===== config.mk =====
export PLATFORM = asap7
export DESIGN_NAME = control_loop_cmd_master
export DESIGN_NICKNAME = d
export VERILOG_FILES = /design/src/rtl/control_loop_cmd_master.sv
export SDC_FILE = /design/constraint.sdc
export NUM_CORES = 1
export LEC_CHECK = 0
export ABC_CLOCK_PERIOD_IN_PS = 770
export BUFFER_PORTS_ARGS = -buffer_cell BUFx3_ASAP7_75t_R
export CAP_MARGIN = 20
export CORE_ASPECT_RATIO = 1.5
export CORE_UTILIZATION = 50
export CORNER = WC
export CTS_BUF_LIST = BUFx4_ASAP7_75t_R BUFx8_ASAP7_75t_R BUFx16f_ASAP7_75t_R
export DETAILED_ROUTE_END_ITERATION = 6
export PLACE_DENSITY = 0.68
export SETUP_SLACK_MARGIN = 50.0
export SYNTH_ARGS = -nofsm -noshare
export SYNTH_HDL_FRONTEND = slang
export SYNTH_SLANG_ARGS = --single-unit

===== constraint.sdc =====
# times in ps, capacitances in fF
create_clock -name clk -period 770 [get_ports clk]
set_input_delay 38.5 -clock clk [delete_from_list [all_inputs] [get_ports clk]]
set_output_delay 38.5 -clock clk [all_outputs]
set_load 0.5 [all_outputs]

===== src/rtl/control_loop_cmd_master.sv =====
// control_loop_cmd_master
//
// Host-side initiator for the control-loop command interface. Read and write
// requests from the CPU register bridge are queued in a small FIFO and issued
// one at a time over the four-phase start_cmd/finish_cmd handshake. The
// control loop's word_out is captured and returned to the host together with
// a status code. Both handshake phases are guarded by a cycle timer so that a
// silent or stuck responder can never hang the host.
//
// Ports
//   clk, rst_n               clock, asynchronous active-low reset
//   req_valid/req_ready      host request handshake (req_ready = FIFO not full)
//   req_cmd, req_data        command code (write bit included) and write data
//   resp_valid/resp_ready    host response handshake, held until accepted
//   resp_data, resp_status   captured word_out; 00 ok, 01 no finish, 10 finish stuck
//   busy                     FIFO non-empty or a command in progress
//   cmd, word_in, start_cmd  command, data and strobe towards the control loop
//   word_out, finish_cmd     result and completion strobe from the control loop

module control_loop_cmd_master #(
    parameter int CMD_WID        = 8,
    parameter int DATA_WID       = 48,
    parameter int FIFO_DEPTH     = 4,
    parameter int TIMEOUT_WID    = 16,
    parameter int TIMEOUT_CYCLES = 1000
) (
    input  logic                clk,
    input  logic                rst_n,
    input  logic                req_valid,
    output logic                req_ready,
    input  logic [CMD_WID-1:0]  req_cmd,
    input  logic [DATA_WID-1:0] req_data,
    output logic                resp_valid,
    input  logic                resp_ready,
    output logic [DATA_WID-1:0] resp_data,
    output logic [1:0]          resp_status,
    output logic                busy,
    output logic [CMD_WID-1:0]  cmd,
    output logic [DATA_WID-1:0] word_in,
    output logic                start_cmd,
    input  logic [DATA_WID-1:0] word_out,
    input  logic                finish_cmd
);

    localparam int PTR_WID = $clog2(FIFO_DEPTH);
    localparam int PTR_W1  = PTR_WID + 1;
    localparam logic [TIMEOUT_WID-1:0] TIMER_LAST = TIMEOUT_WID'(TIMEOUT_CYCLES - 1);
    localparam logic [1:0] ST_OK     = 2'b00;
    localparam logic [1:0] ST_NO_FIN = 2'b01;
    localparam logic [1:0] ST_STUCK  = 2'b10;

    typedef enum logic [1:0] {
        IDLE,
        WAIT_FIN,
        WAIT_REL,
        RESP
    } state_t;

    state_t state, state_nxt;

    logic [CMD_WID-1:0]  fifo_cmd  [FIFO_DEPTH];
    logic [DATA_WID-1:0] fifo_data [FIFO_DEPTH];
    logic [PTR_WID:0]    wr_ptr, rd_ptr, wr_ptr_nxt, rd_ptr_nxt;
    logic                fifo_empty, full_nxt, push, pop;
    logic [CMD_WID-1:0]  head_cmd;
    logic [DATA_WID-1:0] head_data;

    logic [TIMEOUT_WID-1:0] timer, timer_nxt;
    logic [CMD_WID-1:0]     cmd_nxt;
    logic [DATA_WID-1:0]    word_in_nxt, resp_data_nxt;
    logic [1:0]             resp_status_nxt;
    logic                   start_nxt, resp_valid_nxt;

    // The extra pointer bit tells a full FIFO apart from an empty one. req_ready
    // is a registered copy of "not full", so a pop in the same cycle as a
    // blocked push only opens the slot for the following cycle.
    assign push       = req_valid && req_ready;
    assign pop        = (state == IDLE) && !fifo_empty;
    assign fifo_empty = (wr_ptr == rd_ptr);
    assign wr_ptr_nxt = wr_ptr + PTR_W1'(push);
    assign rd_ptr_nxt = rd_ptr + PTR_W1'(pop);
    assign full_nxt   = (wr_ptr_nxt[PTR_WID] != rd_ptr_nxt[PTR_WID]) &&
                        (wr_ptr_nxt[PTR_WID-1:0] == rd_ptr_nxt[PTR_WID-1:0]);
    assign head_cmd   = fifo_cmd[rd_ptr[PTR_WID-1:0]];
    assign head_data  = fifo_data[rd_ptr[PTR_WID-1:0]];

    // FIFO storage carries no reset; the pointers alone decide what is valid.
    always_ff @(posedge clk) begin
        if (push) begin
            fifo_cmd[wr_ptr[PTR_WID-1:0]]  <= req_cmd;
            fifo_data[wr_ptr[PTR_WID-1:0]] <= req_data;
        end
    end

    // Pointers plus the registered host-side flags. Reset holds req_ready low
    // so the host cannot push until the first edge after release, and busy is
    // computed from next-state values so it stays a plain flop output.
    always_ff @(posedge clk or negedge rst_n) begin
        if (!rst_n) begin
            wr_ptr    <= '0;
            rd_ptr    <= '0;
            req_ready <= 1'b0;
            busy      <= 1'b0;
        end else begin
            wr_ptr    <= wr_ptr_nxt;
            rd_ptr    <= rd_ptr_nxt;
            req_ready <= !full_nxt;
            busy      <= (wr_ptr_nxt != rd_ptr_nxt) || (state_nxt != IDLE);
        end
    end

    // Handshake state machine. WAIT_FIN waits for the responder to finish (or
    // gives up after TIMEOUT_CYCLES with status 01 and zero data); WAIT_REL
    // waits for finish_cmd to drop again so the next start_cmd never overlaps
    // a still-high finish, falling back to status 10 if it never drops. A
    // no-finish status is kept in that case since it describes the first
    // failure. RESP raises resp_valid one cycle after entry and holds it until
    // the host takes it. cmd and word_in only change when leaving IDLE.
    always_comb begin
        state_nxt       = state;
        cmd_nxt         = cmd;
        word_in_nxt     = word_in;
        start_nxt       = start_cmd;
        timer_nxt       = timer;
        resp_data_nxt   = resp_data;
        resp_status_nxt = resp_status;
        resp_valid_nxt  = resp_valid;
        case (state)
            IDLE: begin
                if (!fifo_empty) begin
                    cmd_nxt     = head_cmd;
                    word_in_nxt = head_data;
                    start_nxt   = 1'b1;
                    timer_nxt   = '0;
                    state_nxt   = WAIT_FIN;
                end
            end
            WAIT_FIN: begin
                if (finish_cmd) begin
                    resp_data_nxt   = word_out;
                    resp_status_nxt = ST_OK;
                    start_nxt       = 1'b0;
                    timer_nxt       = '0;
                    state_nxt       = WAIT_REL;
                end else if (timer == TIMER_LAST) begin
                    resp_data_nxt   = '0;
                    resp_status_nxt = ST_NO_FIN;
                    start_nxt       = 1'b0;
                    timer_nxt       = '0;
                    state_nxt       = WAIT_REL;
                end else begin
                    timer_nxt = timer + TIMEOUT_WID'(1);
                end
            end
            WAIT_REL: begin
                if (!finish_cmd) begin
                    state_nxt = RESP;
                end else if (timer == TIMER_LAST) begin
                    if (resp_status != ST_NO_FIN) begin
                        resp_status_nxt = ST_STUCK;
                    end
                    state_nxt = RESP;
                end else begin
                    timer_nxt = timer + TIMEOUT_WID'(1);
                end
            end
            RESP: begin
                if (!resp_valid) begin
                    resp_valid_nxt = 1'b1;
                end else if (resp_ready) begin
                    resp_valid_nxt = 1'b0;
                    state_nxt      = IDLE;
                end
            end
            default: begin
                state_nxt = IDLE;
            end
        endcase
    end

    // State and output registers. Reset clears everything at once, including
    // start_cmd in the middle of a handshake, so an in-flight command is
    // simply dropped without a response.
    always_ff @(posedge clk or negedge rst_n) begin
        if (!rst_n) begin
            state       <= IDLE;
            cmd         <= '0;
            word_in     <= '0;
            start_cmd   <= 1'b0;
            timer       <= '0;
            resp_data   <= '0;
            resp_status <= ST_OK;
            resp_valid  <= 1'b0;
        end else begin
            state       <= state_nxt;
            cmd         <= cmd_nxt;
            word_in     <= word_in_nxt;
            start_cmd   <= start_nxt;
            timer       <= timer_nxt;
            resp_data   <= resp_data_nxt;
            resp_status <= resp_status_nxt;
            resp_valid  <= resp_valid_nxt;
        end
    end

endmodule

After elaboration in Yosys (flattened, before gate mapping) --
Memory sizes are Yosys's and may differ from the RTL's. A register that Yosys moved wholly into a read port is not among the register bits. Cells that the tools add are included.
Cells by class: add/sub/neg operators 3, bitwise operators 1, muxes and demuxes 30, equal/unequal tests 15, reduce and logical (&&, ||, !) cells 19
Operator list (number):
- 48-bit two-way mux | 2
- 16-bit two-way mux | 5
- 16-bit one-hot mux with 3 select lines | 1
- 2-bit two-way mux | 12
- 16-bit by 1-bit adder with 16-bit output, second input constant | 1
- 16-bit by 10-bit == test with 1-bit output, second input constant | 1
- 2-bit != test, second input constant | 5
- 2-bit one-hot mux with 4 select lines | 1
- 2-bit nonzero test | 4
- 1-bit two-way mux | 7
- 3-bit by 1-bit adder with 3-bit output | 2
- 5-bit AND reduction | 1
- 2-bit == test, second input constant | 2
- 1-bit zero test | 4
- 2-bit one-hot mux with 2 select lines | 1
- 2-bit AND reduction | 2
- 4-bit AND reduction | 1
- 3-bit == test | 1
- 1-bit logical AND | 3
- 3-bit != test | 1
- 3-bit != test, second input constant | 1
- 3-bit AND reduction | 1
- 3-bit nonzero test | 1
- 2-bit by 1-bit == test with 1-bit output, second input constant | 1
- other kinds (7) | 7
Storage, ports and cells: RAM bits 224, input port bits 109, logic and storage cells 80, register bits 78, memories 2
Memories:
- fifo_data | depth 4, width 48, read ports 1, clocked after memory_dff 1, wr ports 1, RTL line 62 | logic [DATA_WID-1:0] fifo_data [FIFO_DEPTH];
- fifo_cmd | depth 4, width 8, read ports 1, clocked after memory_dff 1, wr ports 1, RTL line 61 | logic [CMD_WID-1:0] fifo_cmd [FIFO_DEPTH];

Longest topological paths before layout --
Gate-level depths: netlist (run 1).
word-level depth 7, mapped depth 8

Least setup slack after synthesis (run 1) --
OpenSTA, ideal clock, no wires.
path kind register to register, start point reg timer[0], end point reg timer[7], buffers on the path 1, stages on the path, launching flop included 8, required time 734.9 ps, arrival time 463.4 ps, library setup time 35.1 ps, clock period less this slack 498.5 ps, slack 271.5 ps, cell sequence DFFASRHQNx1 > OR3x2 > OR5x1 > OA31x2 > OA211x2 > BUFx6f > NAND2x1 > AND3x2
On the way: cells in the longest elaborated chain, start to end 4, elaborated cells on any way between the ends 9
RTL lines:
- start: declaration | RTL line 68 | logic [TIMEOUT_WID-1:0] timer, timer_nxt;
- start signal: assignment | RTL line 199 | timer <= timer_nxt;
- 16-bit by 1-bit adder with 16-bit output or 16-bit by 10-bit == test with 1-bit output (tied branches)
- 16-bit two-way mux, on equally long branches | RTL line 158, 145
- 16-bit two-way mux, on equally long branches | RTL line 156, 139
- 16-bit one-hot mux with 3 select lines | RTL line 128 | case (state)
Several ways; a longest one is shown, not always the timed one. The select of a mux whose other input is x is not followed. A chain may end at the register's enable or synchronous reset.

Final worst setup path (run 1) --
start point reg rd_ptr[1], end point reg word_in[46], read port of fifo_data
On the way: cells in the longest elaborated chain, start to end 3
RTL lines:
- start: declaration | RTL line 63 | logic [PTR_WID:0] wr_ptr, rd_ptr, wr_ptr_nxt, rd_ptr_nxt;
- start signal: assignment | RTL line 106 | rd_ptr <= rd_ptr_nxt;
- 3-bit == test | RTL line 79 | assign fifo_empty = (wr_ptr == rd_ptr);
- 1-bit inverter (no source line)
- 2-bit AND reduction (no source line)
- end: declaration | RTL line 39 | output logic [DATA_WID-1:0] word_in,
Several ways; a longest one is shown, not always the timed one.

==> flow_summary.ini, run 1 <==
[status]
outcome = finished, final reports clean

[die]
die_w_um = 19.6
io_pins = 219
core-area_um2 = 460
chipHeight_um = 28.4
die-area_um2 = 558
rows = 97
initial_core_util_pct = 50.7

[flow_run]
cap_violations = 0

[clocking]
tritoncts = done
cts.root.buffer_cell = BUFx8_ASAP7_75t_R
insertion_delay_ps = 128
cts_buffers = 19
ctsLongestPathBuffers = 3
post_cts.repair.setup_buffers = 0
cts.clk_slew.worst_paths_ps = 27
clock_sink_count = 358
htree_num_levels = 1
cts_hold_buf = 350

[synthesis]
synthesis.yosys.warnings = 1
synth_comb_area_leader = compound AO/OA/AOI/OAI gates
synthSimpleGateAreaFrac_pct = 15.7
yosys.area_share.adder_pct = 0
part_of_the_yosys_area_used_for_sequential_elements_pct = 49.9
synthesis.instances = 1737
post_synth_top_area_cell = DFFHQNx1_ASAP7_75t_R
post_synth_main_area_contributors = DFFHQNx1_ASAP7_75t_R, DFFASRHQNx1_ASAP7_75t_R, AO21x1_ASAP7_75t_R
synth.avg_cell_area_um2 = 0.134
cell_area_after_synthesis_um2 = 233
synth_top_area_share_pct = 28.0
synth.lib_cells_used.distinct = 39
synth_xor_area_share_pct = 0.757
yosys_register_bits = 358
share_of_the_synthesized_area_in_compound_gates_ao_oa_aoi_oai_pct = 23.6

[detailed_routing]
m4_wirelength_um = 472
drt_iter0_drc = 416
dr_wl_m3_um = 2430
route.final.wire_length_um = 4830
route.detailed.drc = 0
route.vias.total = 16638
route.antenna.remaining_nets = 0
drtPass1Iterations = 3
wire_per_inst_um = 1.91
routed_via_count_divided_by_cell_count = 6.60
wirelength_m2_um = 1840

[global_route]
globalRouteOverflowTotal = 0
groute.layer.m2.usage_pct = 24.2
most_heavily_used_metal_layer_in_global_routing = M2
all_layer_global_routing_usage_pct = 10.4
grt_pass1_vias = 15634
grt.m3_usage_pct = 22.5
wire_length_of_the_first_global_routing_pass_um = 7730
groute.layer.m4.usage_pct = 2.12
grt_max_degree = 119

[timing]
fin_setup_tns_ps = 0
setup_violations = 0
post-route-min-period_ps = 604
max_clock_skew_ps = 13.2
grt_setup_unrepaired = no
slew_headroom_pct = 17.7
max_clock_freq_mhz = 1650
max_slew.worst_pin.slew_ps = 263
timing.final.crit_share_pct = 78.5
timing_hold_violations_final = 0
final-max-slew-violation-count = 0

[power]
finalPower_mw = 2.29
vdd_drop_max_mv = 2.75
power_per_cell_area_nw_per_um2 = 8010
leakagePower_nw = 3000

[final_layout]
final.fill_count = 2361
final_cell_count_no_fill = 2521
syn2layout_area_growth_pct = 23.0
post_route_cells_drive_above_1_share_pct = 36.5
final_cell_mix = BUFx2_ASAP7_75t_R, AO21x1_ASAP7_75t_R, INVx1_ASAP7_75t_R
area_of_combinational_cells_with_multiple_inputs_um2 = 93.2
final-seq-area_um2 = 116
num_antenna_cells = 0
final_net_count = 2424
layout.cells.most_common = BUFx2_ASAP7_75t_R

[placed_design]
post-place-cells = 2132
post_detail_place_hpwl_um = 2820
buffer_ports.inserted = 218
routabilityCongestion = 0.553

[critical_path]
arrival_ps = 688
worst_ep_required_time_ps = 853
crit_path_launch_type = flop
setup.worst_path.end_class = flop
worst-path-max-fanout = 96
criticalPathCategory = reg -> reg

[min_path]
min_path_type = in -> async
==> metal layers <==
metal	vias to the layer above	share of wire [%]
M5	2	1.7
M4	74	9.8
M6	0	0.021
M2	9027	38
M1	6651	-
M7	-	0
M3	884	50
==> where the power goes <==
| part | total, mW | internal [mW] | leakage [nW] | switching, mW |
|---|---|---|---|---|
| Combinational | 1.07 | 0.594 | 1850 | 0.470 |
| Sequential | 0.941 | 0.798 | 1000 | 0.142 |
| Clock | 0.287 | 0.142 | 150 | 0.145 |
| Total | 2.29 | 1.53 | 3000 | 0.758 |
==> critical path: stages, from the launching register on <==
cell and delay, ps:
DFFASRHQNx1_ASAP7_75t_R 103, BUFx6f_ASAP7_75t_R 104, BUFx5_ASAP7_75t_R 153, OA211x2_ASAP7_75t_R 73, INVx1_ASAP7_75t_R 12, OA211x2_ASAP7_75t_R 53
AOI21x1_ASAP7_75t_R 20
==> Yosys cell counts <==
| master | instances |
|---|---|
| DFFHQNx1_ASAP7_75t_R | 224 |
| OAI21x1_ASAP7_75t_R | 9 |
| INVx1_ASAP7_75t_R | 244 |
| AOI221x1_ASAP7_75t_R | 1 |
| OR3x2_ASAP7_75t_R | 1 |
| AND3x2_ASAP7_75t_R | 5 |
| OR3x1_ASAP7_75t_R | 8 |
| AO21x1_ASAP7_75t_R | 292 |
| OA21x2_ASAP7_75t_R | 3 |
| AO31x2_ASAP7_75t_R | 1 |
| BUFx2_ASAP7_75t_R | 170 |
| NOR3x1_ASAP7_75t_R | 1 |
| OR2x4_ASAP7_75t_R | 1 |
| AND2x2_ASAP7_75t_R | 67 |
| DFFASRHQNx1_ASAP7_75t_R | 134 |
| OR2x2_ASAP7_75t_R | 3 |
| AND4x1_ASAP7_75t_R | 8 |
| OA22x2_ASAP7_75t_R | 1 |
| TIEHIx1_ASAP7_75t_R | 1 |
| NOR2x2_ASAP7_75t_R | 1 |
| AND3x1_ASAP7_75t_R | 7 |
| OAI22x1_ASAP7_75t_R | 1 |
| BUFx3_ASAP7_75t_R | 2 |
| NAND3x1_ASAP7_75t_R | 1 |
| NOR2x1_ASAP7_75t_R | 232 |
| XOR2x2_ASAP7_75t_R | 2 |
| OR4x1_ASAP7_75t_R | 2 |
| XNOR2x2_ASAP7_75t_R | 9 |
| AO32x1_ASAP7_75t_R | 48 |
| OA211x2_ASAP7_75t_R | 118 |
| OR4x2_ASAP7_75t_R | 3 |
| OR5x2_ASAP7_75t_R | 1 |
| AOI21x1_ASAP7_75t_R | 61 |
| AOI211x1_ASAP7_75t_R | 1 |
| NAND2x1_ASAP7_75t_R | 65 |
| BUFx6f_ASAP7_75t_R | 2 |
| OR5x1_ASAP7_75t_R | 4 |
| AO221x1_ASAP7_75t_R | 1 |
| OA31x2_ASAP7_75t_R | 2 |
==> path summary, 6_finish.rpt <==
| path | startpoint | to | slack, ps | cells after the start |
|---|---|---|---|---|
| max | rd_ptr[1]$_DFF_PN0_ | word_in[46]$_DFFE_PN0P_ | 166 | 6 |
| max reg2reg | rd_ptr[1]$_DFF_PN0_ | word_in[46]$_DFFE_PN0P_ | 166 | 6 |
| min reg2reg | word_in[5]$_DFFE_PN0P_ | word_in[5]$_DFFE_PN0P_ | 83 | 1 |
| min in group clk | req_data[3] | fifo_data[1][3]$_DFFE_PP_ | 4 | 4 |
| max in group asynchronous | rst_n | resp_data[12]$_DFFE_PN0P_ | 690 | 4 |
| min | rst_n | timer[10]$_DFFE_PN0P_ | 4 | 4 |
==> through the flow <==
stage                     cell area [µm²]  hold WS, ps  utilization [%]  setup slack, ps
after floorplan                       239         10.3                -              272
after global placement                253         77.5             55.1              192
after detailed placement              253         77.6             55.1              188
after CTS                             286       0.0946             62.2              181
after global routing                  287        0.559             62.3              150
final                                 287         4.21             62.3              166
==> state kept, by name, summed over array words and instances, names as in the netlist <==
register	count
cmd	8
req_ready	1
busy	1
word_in	48
wr_ptr	3
resp_valid	1
fifo_cmd	32
start_cmd	1
timer	16
fifo_data	192
resp_data	48
resp_status	2
state	2
rd_ptr	3
==> area by class of cell <==
class | count | share of cell area (%)
flip-flops and latches | 358 | 40.5
well taps | 194 | 1.97
repair buffers | 598 | 16.6
tie cells | 134 | 2.05
clock inverters | 10 | 0.341
inverters | 244 | 3.74
multi-input cells | 960 | 32.5
clock buffers | 23 | 2.24
==> logic make-up after synthesis <==
group                     after synthesis
xor gates and xnor gates               11
and+or+nand+nor                       410
DFF                                   358
buffers and inverters                 418
AOI/OAI and AO/OA                     539
other                                   1
Note: power is estimated with default switching activity, not from simulation.
==> run 2, diff against run 1 <==
ABC_CLOCK_PERIOD_IN_PS = 570   (was 770)
clock period = 570 ps   (was 770 ps; I/O delays follow)
==> flow_summary.ini, run 2 (synthesized netlist as in run 1, its figures left out) <==
[final_layout]
final_net_count = 2456
final_cell_mix = BUFx2_ASAP7_75t_R, AO21x1_ASAP7_75t_R, INVx1_ASAP7_75t_R
post_route_cells_drive_above_1_share_pct = 37.4
final_cell_count_no_fill = 2553
num_antenna_cells = 0
syn2layout_area_growth_pct = 24.1
largest_reg_flops = 192
post-route-cell-area_um2 = 289
layout.cells.most_common = BUFx2_ASAP7_75t_R
final.fill_count = 2305
post-route-util_pct = 62.9

[placed_design]
routabilityCongestion = 0.562
post_detail_place_hpwl_um = 2770
place_worst_setup_slack_ps = 47.6
detailed_place.area_um2 = 254
post-place-cells = 2138
buffer_ports.inserted = 218

[die]
die-area_um2 = 558
initial_core_util_pct = 50.7
die_w_um = 19.6
rows = 97
core-area_um2 = 460
io_pins = 219
chipHeight_um = 28.4

[status]
outcome = finished, final reports clean

[timing]
max_clock_skew_ps = 13.0
grt_setup_unrepaired = no
timing.final.crit_share_pct = 89.3
timing_hold_violations_final = 0
setup_violations = 0
fin_setup_tns_ps = 0
post-route-min-period_ps = 509
max_slew.worst_pin.slew_ps = 250
slew_headroom_pct = 22.0
final-max-slew-violation-count = 0
post-route-worst-setup-slack_ps = 60.8
hold-worst-slack_ps = 3.13
max_clock_freq_mhz = 1960

[clocking]
tritoncts = done
cts.clk_slew.worst_paths_ps = 26
ctsLongestPathBuffers = 3
insertion_delay_ps = 127
cts_buffers = 19
clock_sink_count = 358
cts.root.buffer_cell = BUFx8_ASAP7_75t_R
htree_num_levels = 1

[critical_path]
worst_ep_required_time_ps = 669
arrival_ps = 608
criticalPathCategory = reg -> reg
timing.critical_path.slowest_stage_cell = DFFASRHQNx1_ASAP7_75t_R
setup.worst_path.end_class = flop
crit_path_max_incr_delay_ps = 107
timing.critical_path.cells = OR3x2 > OR5x1 > OA31x2 > OA211x2 > XNOR2x2 > AND2x2
crit-reg2reg-capture = timer[5]$_DFFE_PN0P_
worst_r2r_startpoint = timer[2]$_DFFE_PN0P_
worst-path-max-fanout = 12
crit_path_launch_type = flop
ff2ff_path_depth = 6
rrSetupSlack_ps = 61

[power]
finalPower_mw = 3.07
leakagePower_nw = 3030
vdd_drop_max_mv = 3.56
power_per_cell_area_nw_per_um2 = 10600

[detailed_routing]
routed_via_count_divided_by_cell_count = 6.62
route.detailed.drc = 0
drt_iter0_drc = 402
route.antenna.remaining_nets = 0
route.final.wire_length_um = 4880
route.vias.total = 16889
wire_per_inst_um = 1.91
drtPass1Iterations = 6

[global_route]
grt_max_degree = 114
all_layer_global_routing_usage_pct = 10.4
globalRouteOverflowTotal = 0
wire_length_of_the_first_global_routing_pass_um = 7760
grt_pass1_vias = 15730

[min_path]
min_path_type = in -> reg
min_from = resp_ready
whs_path_depth = 5
hold_path_end = state[1]$_DFF_PN0_

[flow_run]
cap_violations = 0
-- run 2: cell count changes in the layout (fill, tap and decap cells not counted), sizes merged --
cell	delta
BUF	+33
INV	-1
-- run 2: power by group --
| part | switching [mW] | total, mW | internal, mW |
|---|---|---|---|
| clock | 0.194 | 0.381 | 0.187 |
| combinational | 0.637 | 1.42 | 0.784 |
| sequential | 0.185 | 1.26 | 1.08 |
| total | 1.02 | 3.07 | 2.05 |
-- run 2: how the worst max path moves through the flow --
stage | start | endpoint | slack (ps) | cells past startpoint
3_3_place_gp | timer[0]$_DFFE_PN0P_ | timer[5]$_DFFE_PN0P_ | 54 | 6
6_report | timer[2]$_DFFE_PN0P_ | timer[5]$_DFFE_PN0P_ | 61 | 6
5_1_grt | timer[2]$_DFFE_PN0P_ | timer[5]$_DFFE_PN0P_ | 52 | 6
2_1_floorplan | timer[0]$_DFFE_PN0P_ | timer[7]$_DFFE_PN0P_ | 72 | 7
4_1_cts | timer[1]$_DFFE_PN0P_ | timer[5]$_DFFE_PN0P_ | 58 | 6
3_5_place_dp | timer[0]$_DFFE_PN0P_ | timer[5]$_DFFE_PN0P_ | 48 | 6
-- run 2: critical path: cells and delay by family (launching register included) --
| family | cells | cell delay (ps) |
|---|---|---|
| AND/OR/NAND/NOR | 3 | 184 |
| XOR/XNOR | 1 | 55 |
| AO/OA/AOI/OAI | 2 | 133 |
| flip-flops | 1 | 107 |
-- run 2: per-layer routing --
metal	GRT usage, %	routed length, µm
M3	22.3	2450
M7	0	0
M4	2.20	482
M6	0	0
M2	24.6	1860
M5	1.48	83
-- run 2: layout make-up --
class / instances / area (µm²) / share of cell area (%)
Clock buffer: 24 / 6.31 / 2.18
Tie cell: 134 / 5.86 / 2.03
Timing Repair Buffer: 630 / 50.2 / 17.4
Clock inverter: 9 / 0.933 / 0.323
Sequential cell: 358 / 116 / 40.2
Multi-Input combinational cell: 960 / 93.2 / 32.3
Inverter: 244 / 10.7 / 3.70
Tap cell: 194 / 5.66 / 1.96
-- run 2: timing repair --
| item | CTS | global route |
|---|---|---|
| hold endpoints to repair | 328 | 0 |
| endpoints found under the setup margin | 1 | 27 |
| setup buffers | 1 | 4 |
| hold buffers | 377 | 0 |
==> run 3, diff against run 2 <==
CORE_MARGIN = 2   (was unset)
==> flow_summary.ini, run 3 (synthesized netlist as in run 1, its figures left out) <==
[timing]
max_slew.worst_pin.slew_ps = 263
post-route-min-period_ps = 503
grt_setup_unrepaired = no
max_clock_skew_ps = 12.2
hold-worst-slack_ps = 4.56
setup_violations = 0
timing_hold_violations_final = 0
timing.final.crit_share_pct = 88.2
fin_setup_tns_ps = 0
slew_headroom_pct = 17.8
final-max-slew-violation-count = 0
max_clock_freq_mhz = 1990

[status]
outcome = finished, final reports clean

[die]
chipHeight_um = 30.4
core-area_um2 = 460
initial_core_util_pct = 50.7
rows = 97
io_pins = 219
die_w_um = 21.6
die-area_um2 = 658

[detailed_routing]
drtPass1Iterations = 6
route.detailed.drc = 0
routed_via_count_divided_by_cell_count = 6.64
wire_per_inst_um = 1.99
route.final.wire_length_um = 5080
dr_wl_m3_um = 2510
m4_wirelength_um = 533
wirelength_m2_um = 1910
route.vias.total = 16951
drt_iter0_drc = 517
route.antenna.remaining_nets = 0

[critical_path]
worst_ep_required_time_ps = 668
crit_path_launch_type = flop
arrival_ps = 601
setup.worst_path.end_class = flop
criticalPathCategory = reg -> reg
worst-path-max-fanout = 6

[power]
internal_power_of_the_cells_mw = 2.06
power.switching_mw = 1.02
netSwitchingFraction_pct = 33.1
vdd_drop_max_mv = 4.17
leakagePower_nw = 3030
seq_power_share_pct = 41.2
combinational_power_share_pct = 46.3
power_per_cell_area_nw_per_um2 = 10700
power.clock.fraction_pct = 12.5

[placed_design]
post_detail_place_hpwl_um = 3050
post-place-cells = 2137
routabilityCongestion = 0.548
buffer_ports.inserted = 218

[global_route]
globalRouteOverflowTotal = 0
grt_max_degree = 119
all_layer_global_routing_usage_pct = 9.07
grt_pass1_vias = 16059
wire_length_of_the_first_global_routing_pass_um = 8030

[clocking]
insertion_delay_ps = 127
clock_sink_count = 358
cts.clk_slew.worst_paths_ps = 24
htree_num_levels = 1
ctsLongestPathBuffers = 3
cts.root.buffer_cell = BUFx8_ASAP7_75t_R
tritoncts = done
cts_buffers = 19

[final_layout]
final.fill_count = 2295
largest_reg_flops = 192
syn2layout_area_growth_pct = 24.1
post_route_cells_drive_above_1_share_pct = 37.3
final_cell_mix = BUFx2_ASAP7_75t_R, AO21x1_ASAP7_75t_R, INVx1_ASAP7_75t_R
num_antenna_cells = 0
final_cell_count_no_fill = 2552
final_net_count = 2455
layout.cells.most_common = BUFx2_ASAP7_75t_R

[min_path]
min_path_type = in -> reg

[flow_run]
cap_violations = 0
[run 3: cell types whose count changed in the layout (fill, tap and decap cells not counted), sizes merged]
| cell | previous run | this run |
|---|---|---|
| INV | 252 | 250 |
| OA211 | 118 | 119 |
[run 3: cell type report]
class	count	area, µm²	share of cell area (%)
clock inverter	7	0.700	0.242
multi-input combinational	961	93.3	32.3
clock buffer	26	6.66	2.31
inverter	244	10.7	3.70
timing repair buffer	628	49.9	17.3
tie	134	5.86	2.03
tap	194	5.66	1.96
sequential	358	116	40.2
[run 3: critical path, stage by stage (launching register included)]
cell and delay (ps):
DFFASRHQNx1_ASAP7_75t_R 112, OR3x2_ASAP7_75t_R 77, OR5x1_ASAP7_75t_R 80, OA31x2_ASAP7_75t_R 53, OA211x2_ASAP7_75t_R 74, XNOR2x2_ASAP7_75t_R 51
AND2x2_ASAP7_75t_R 28
[run 3: power groups by stage]
stage / Combinational (mW) / Clock, mW / Sequential, mW
final: 1.42 / 0.386 / 1.27
after CTS: 1.42 / 0.391 / 1.27
after global routing: 1.51 / 0.407 / 1.28
after detailed placement: 1.33 / 0 / 1.28
after global placement: 1.32 / 0 / 1.28
after floorplan: 1.14 / 0 / 1.26
[run 3: timing repair]
item,4_1_cts,5_1_grt
setup endpoints to repair,1,38
hold buffers,377,0
endpoints found under the hold margin,358,0
setup buffers,1,3
cloned,0,1
pin swaps,0,0
[run 3: path summary, 6_finish.rpt]
check	slack, ps	end	from	cells past startpoint
worst min-delay path	5	resp_status[1]$_DFFE_PN0P_	finish_cmd	5
min in group asynchronous	8	resp_data[24]$_DFFE_PN0P_	rst_n	5
max in group asynchronous	460	word_in[18]$_DFFE_PN0P_	rst_n	5
worst min register to register	82	word_in[4]$_DFFE_PN0P_	word_in[4]$_DFFE_PN0P_	1
worst max register to register	67	timer[5]$_DFFE_PN0P_	timer[1]$_DFFE_PN0P_	6
worst max-delay path	67	timer[5]$_DFFE_PN0P_	timer[1]$_DFFE_PN0P_	6
[run 3: per-stage QoR]
stage | power [mW] | cell area (µm²) | util (%) | setup WS, ps
5_1_grt | 3.20 | 289 | 62.9 | 54.1
6_report | 3.08 | 289 | 62.9 | 67.2
2_1_floorplan | 2.40 | 239 | - | 71.5
3_5_place_dp | 2.62 | 254 | 55.2 | 47.7
3_3_place_gp | 2.60 | 254 | 55.2 | 52.5
4_1_cts | 3.08 | 289 | 62.8 | 57.0
[run 3: layer usage]
| layer | share of wire (%) | vias to the layer above | track usage, % |
|---|---|---|---|
| M2 | 38 | 9158 | 20.9 |
| M6 | 0 | 0 | 0 |
| M1 | - | 6716 | - |
| M5 | 2.4 | 0 | 1.68 |
| M3 | 49 | 983 | 19.2 |
| M7 | 0 | - | 0 |
| M4 | 10 | 94 | 2.18 |
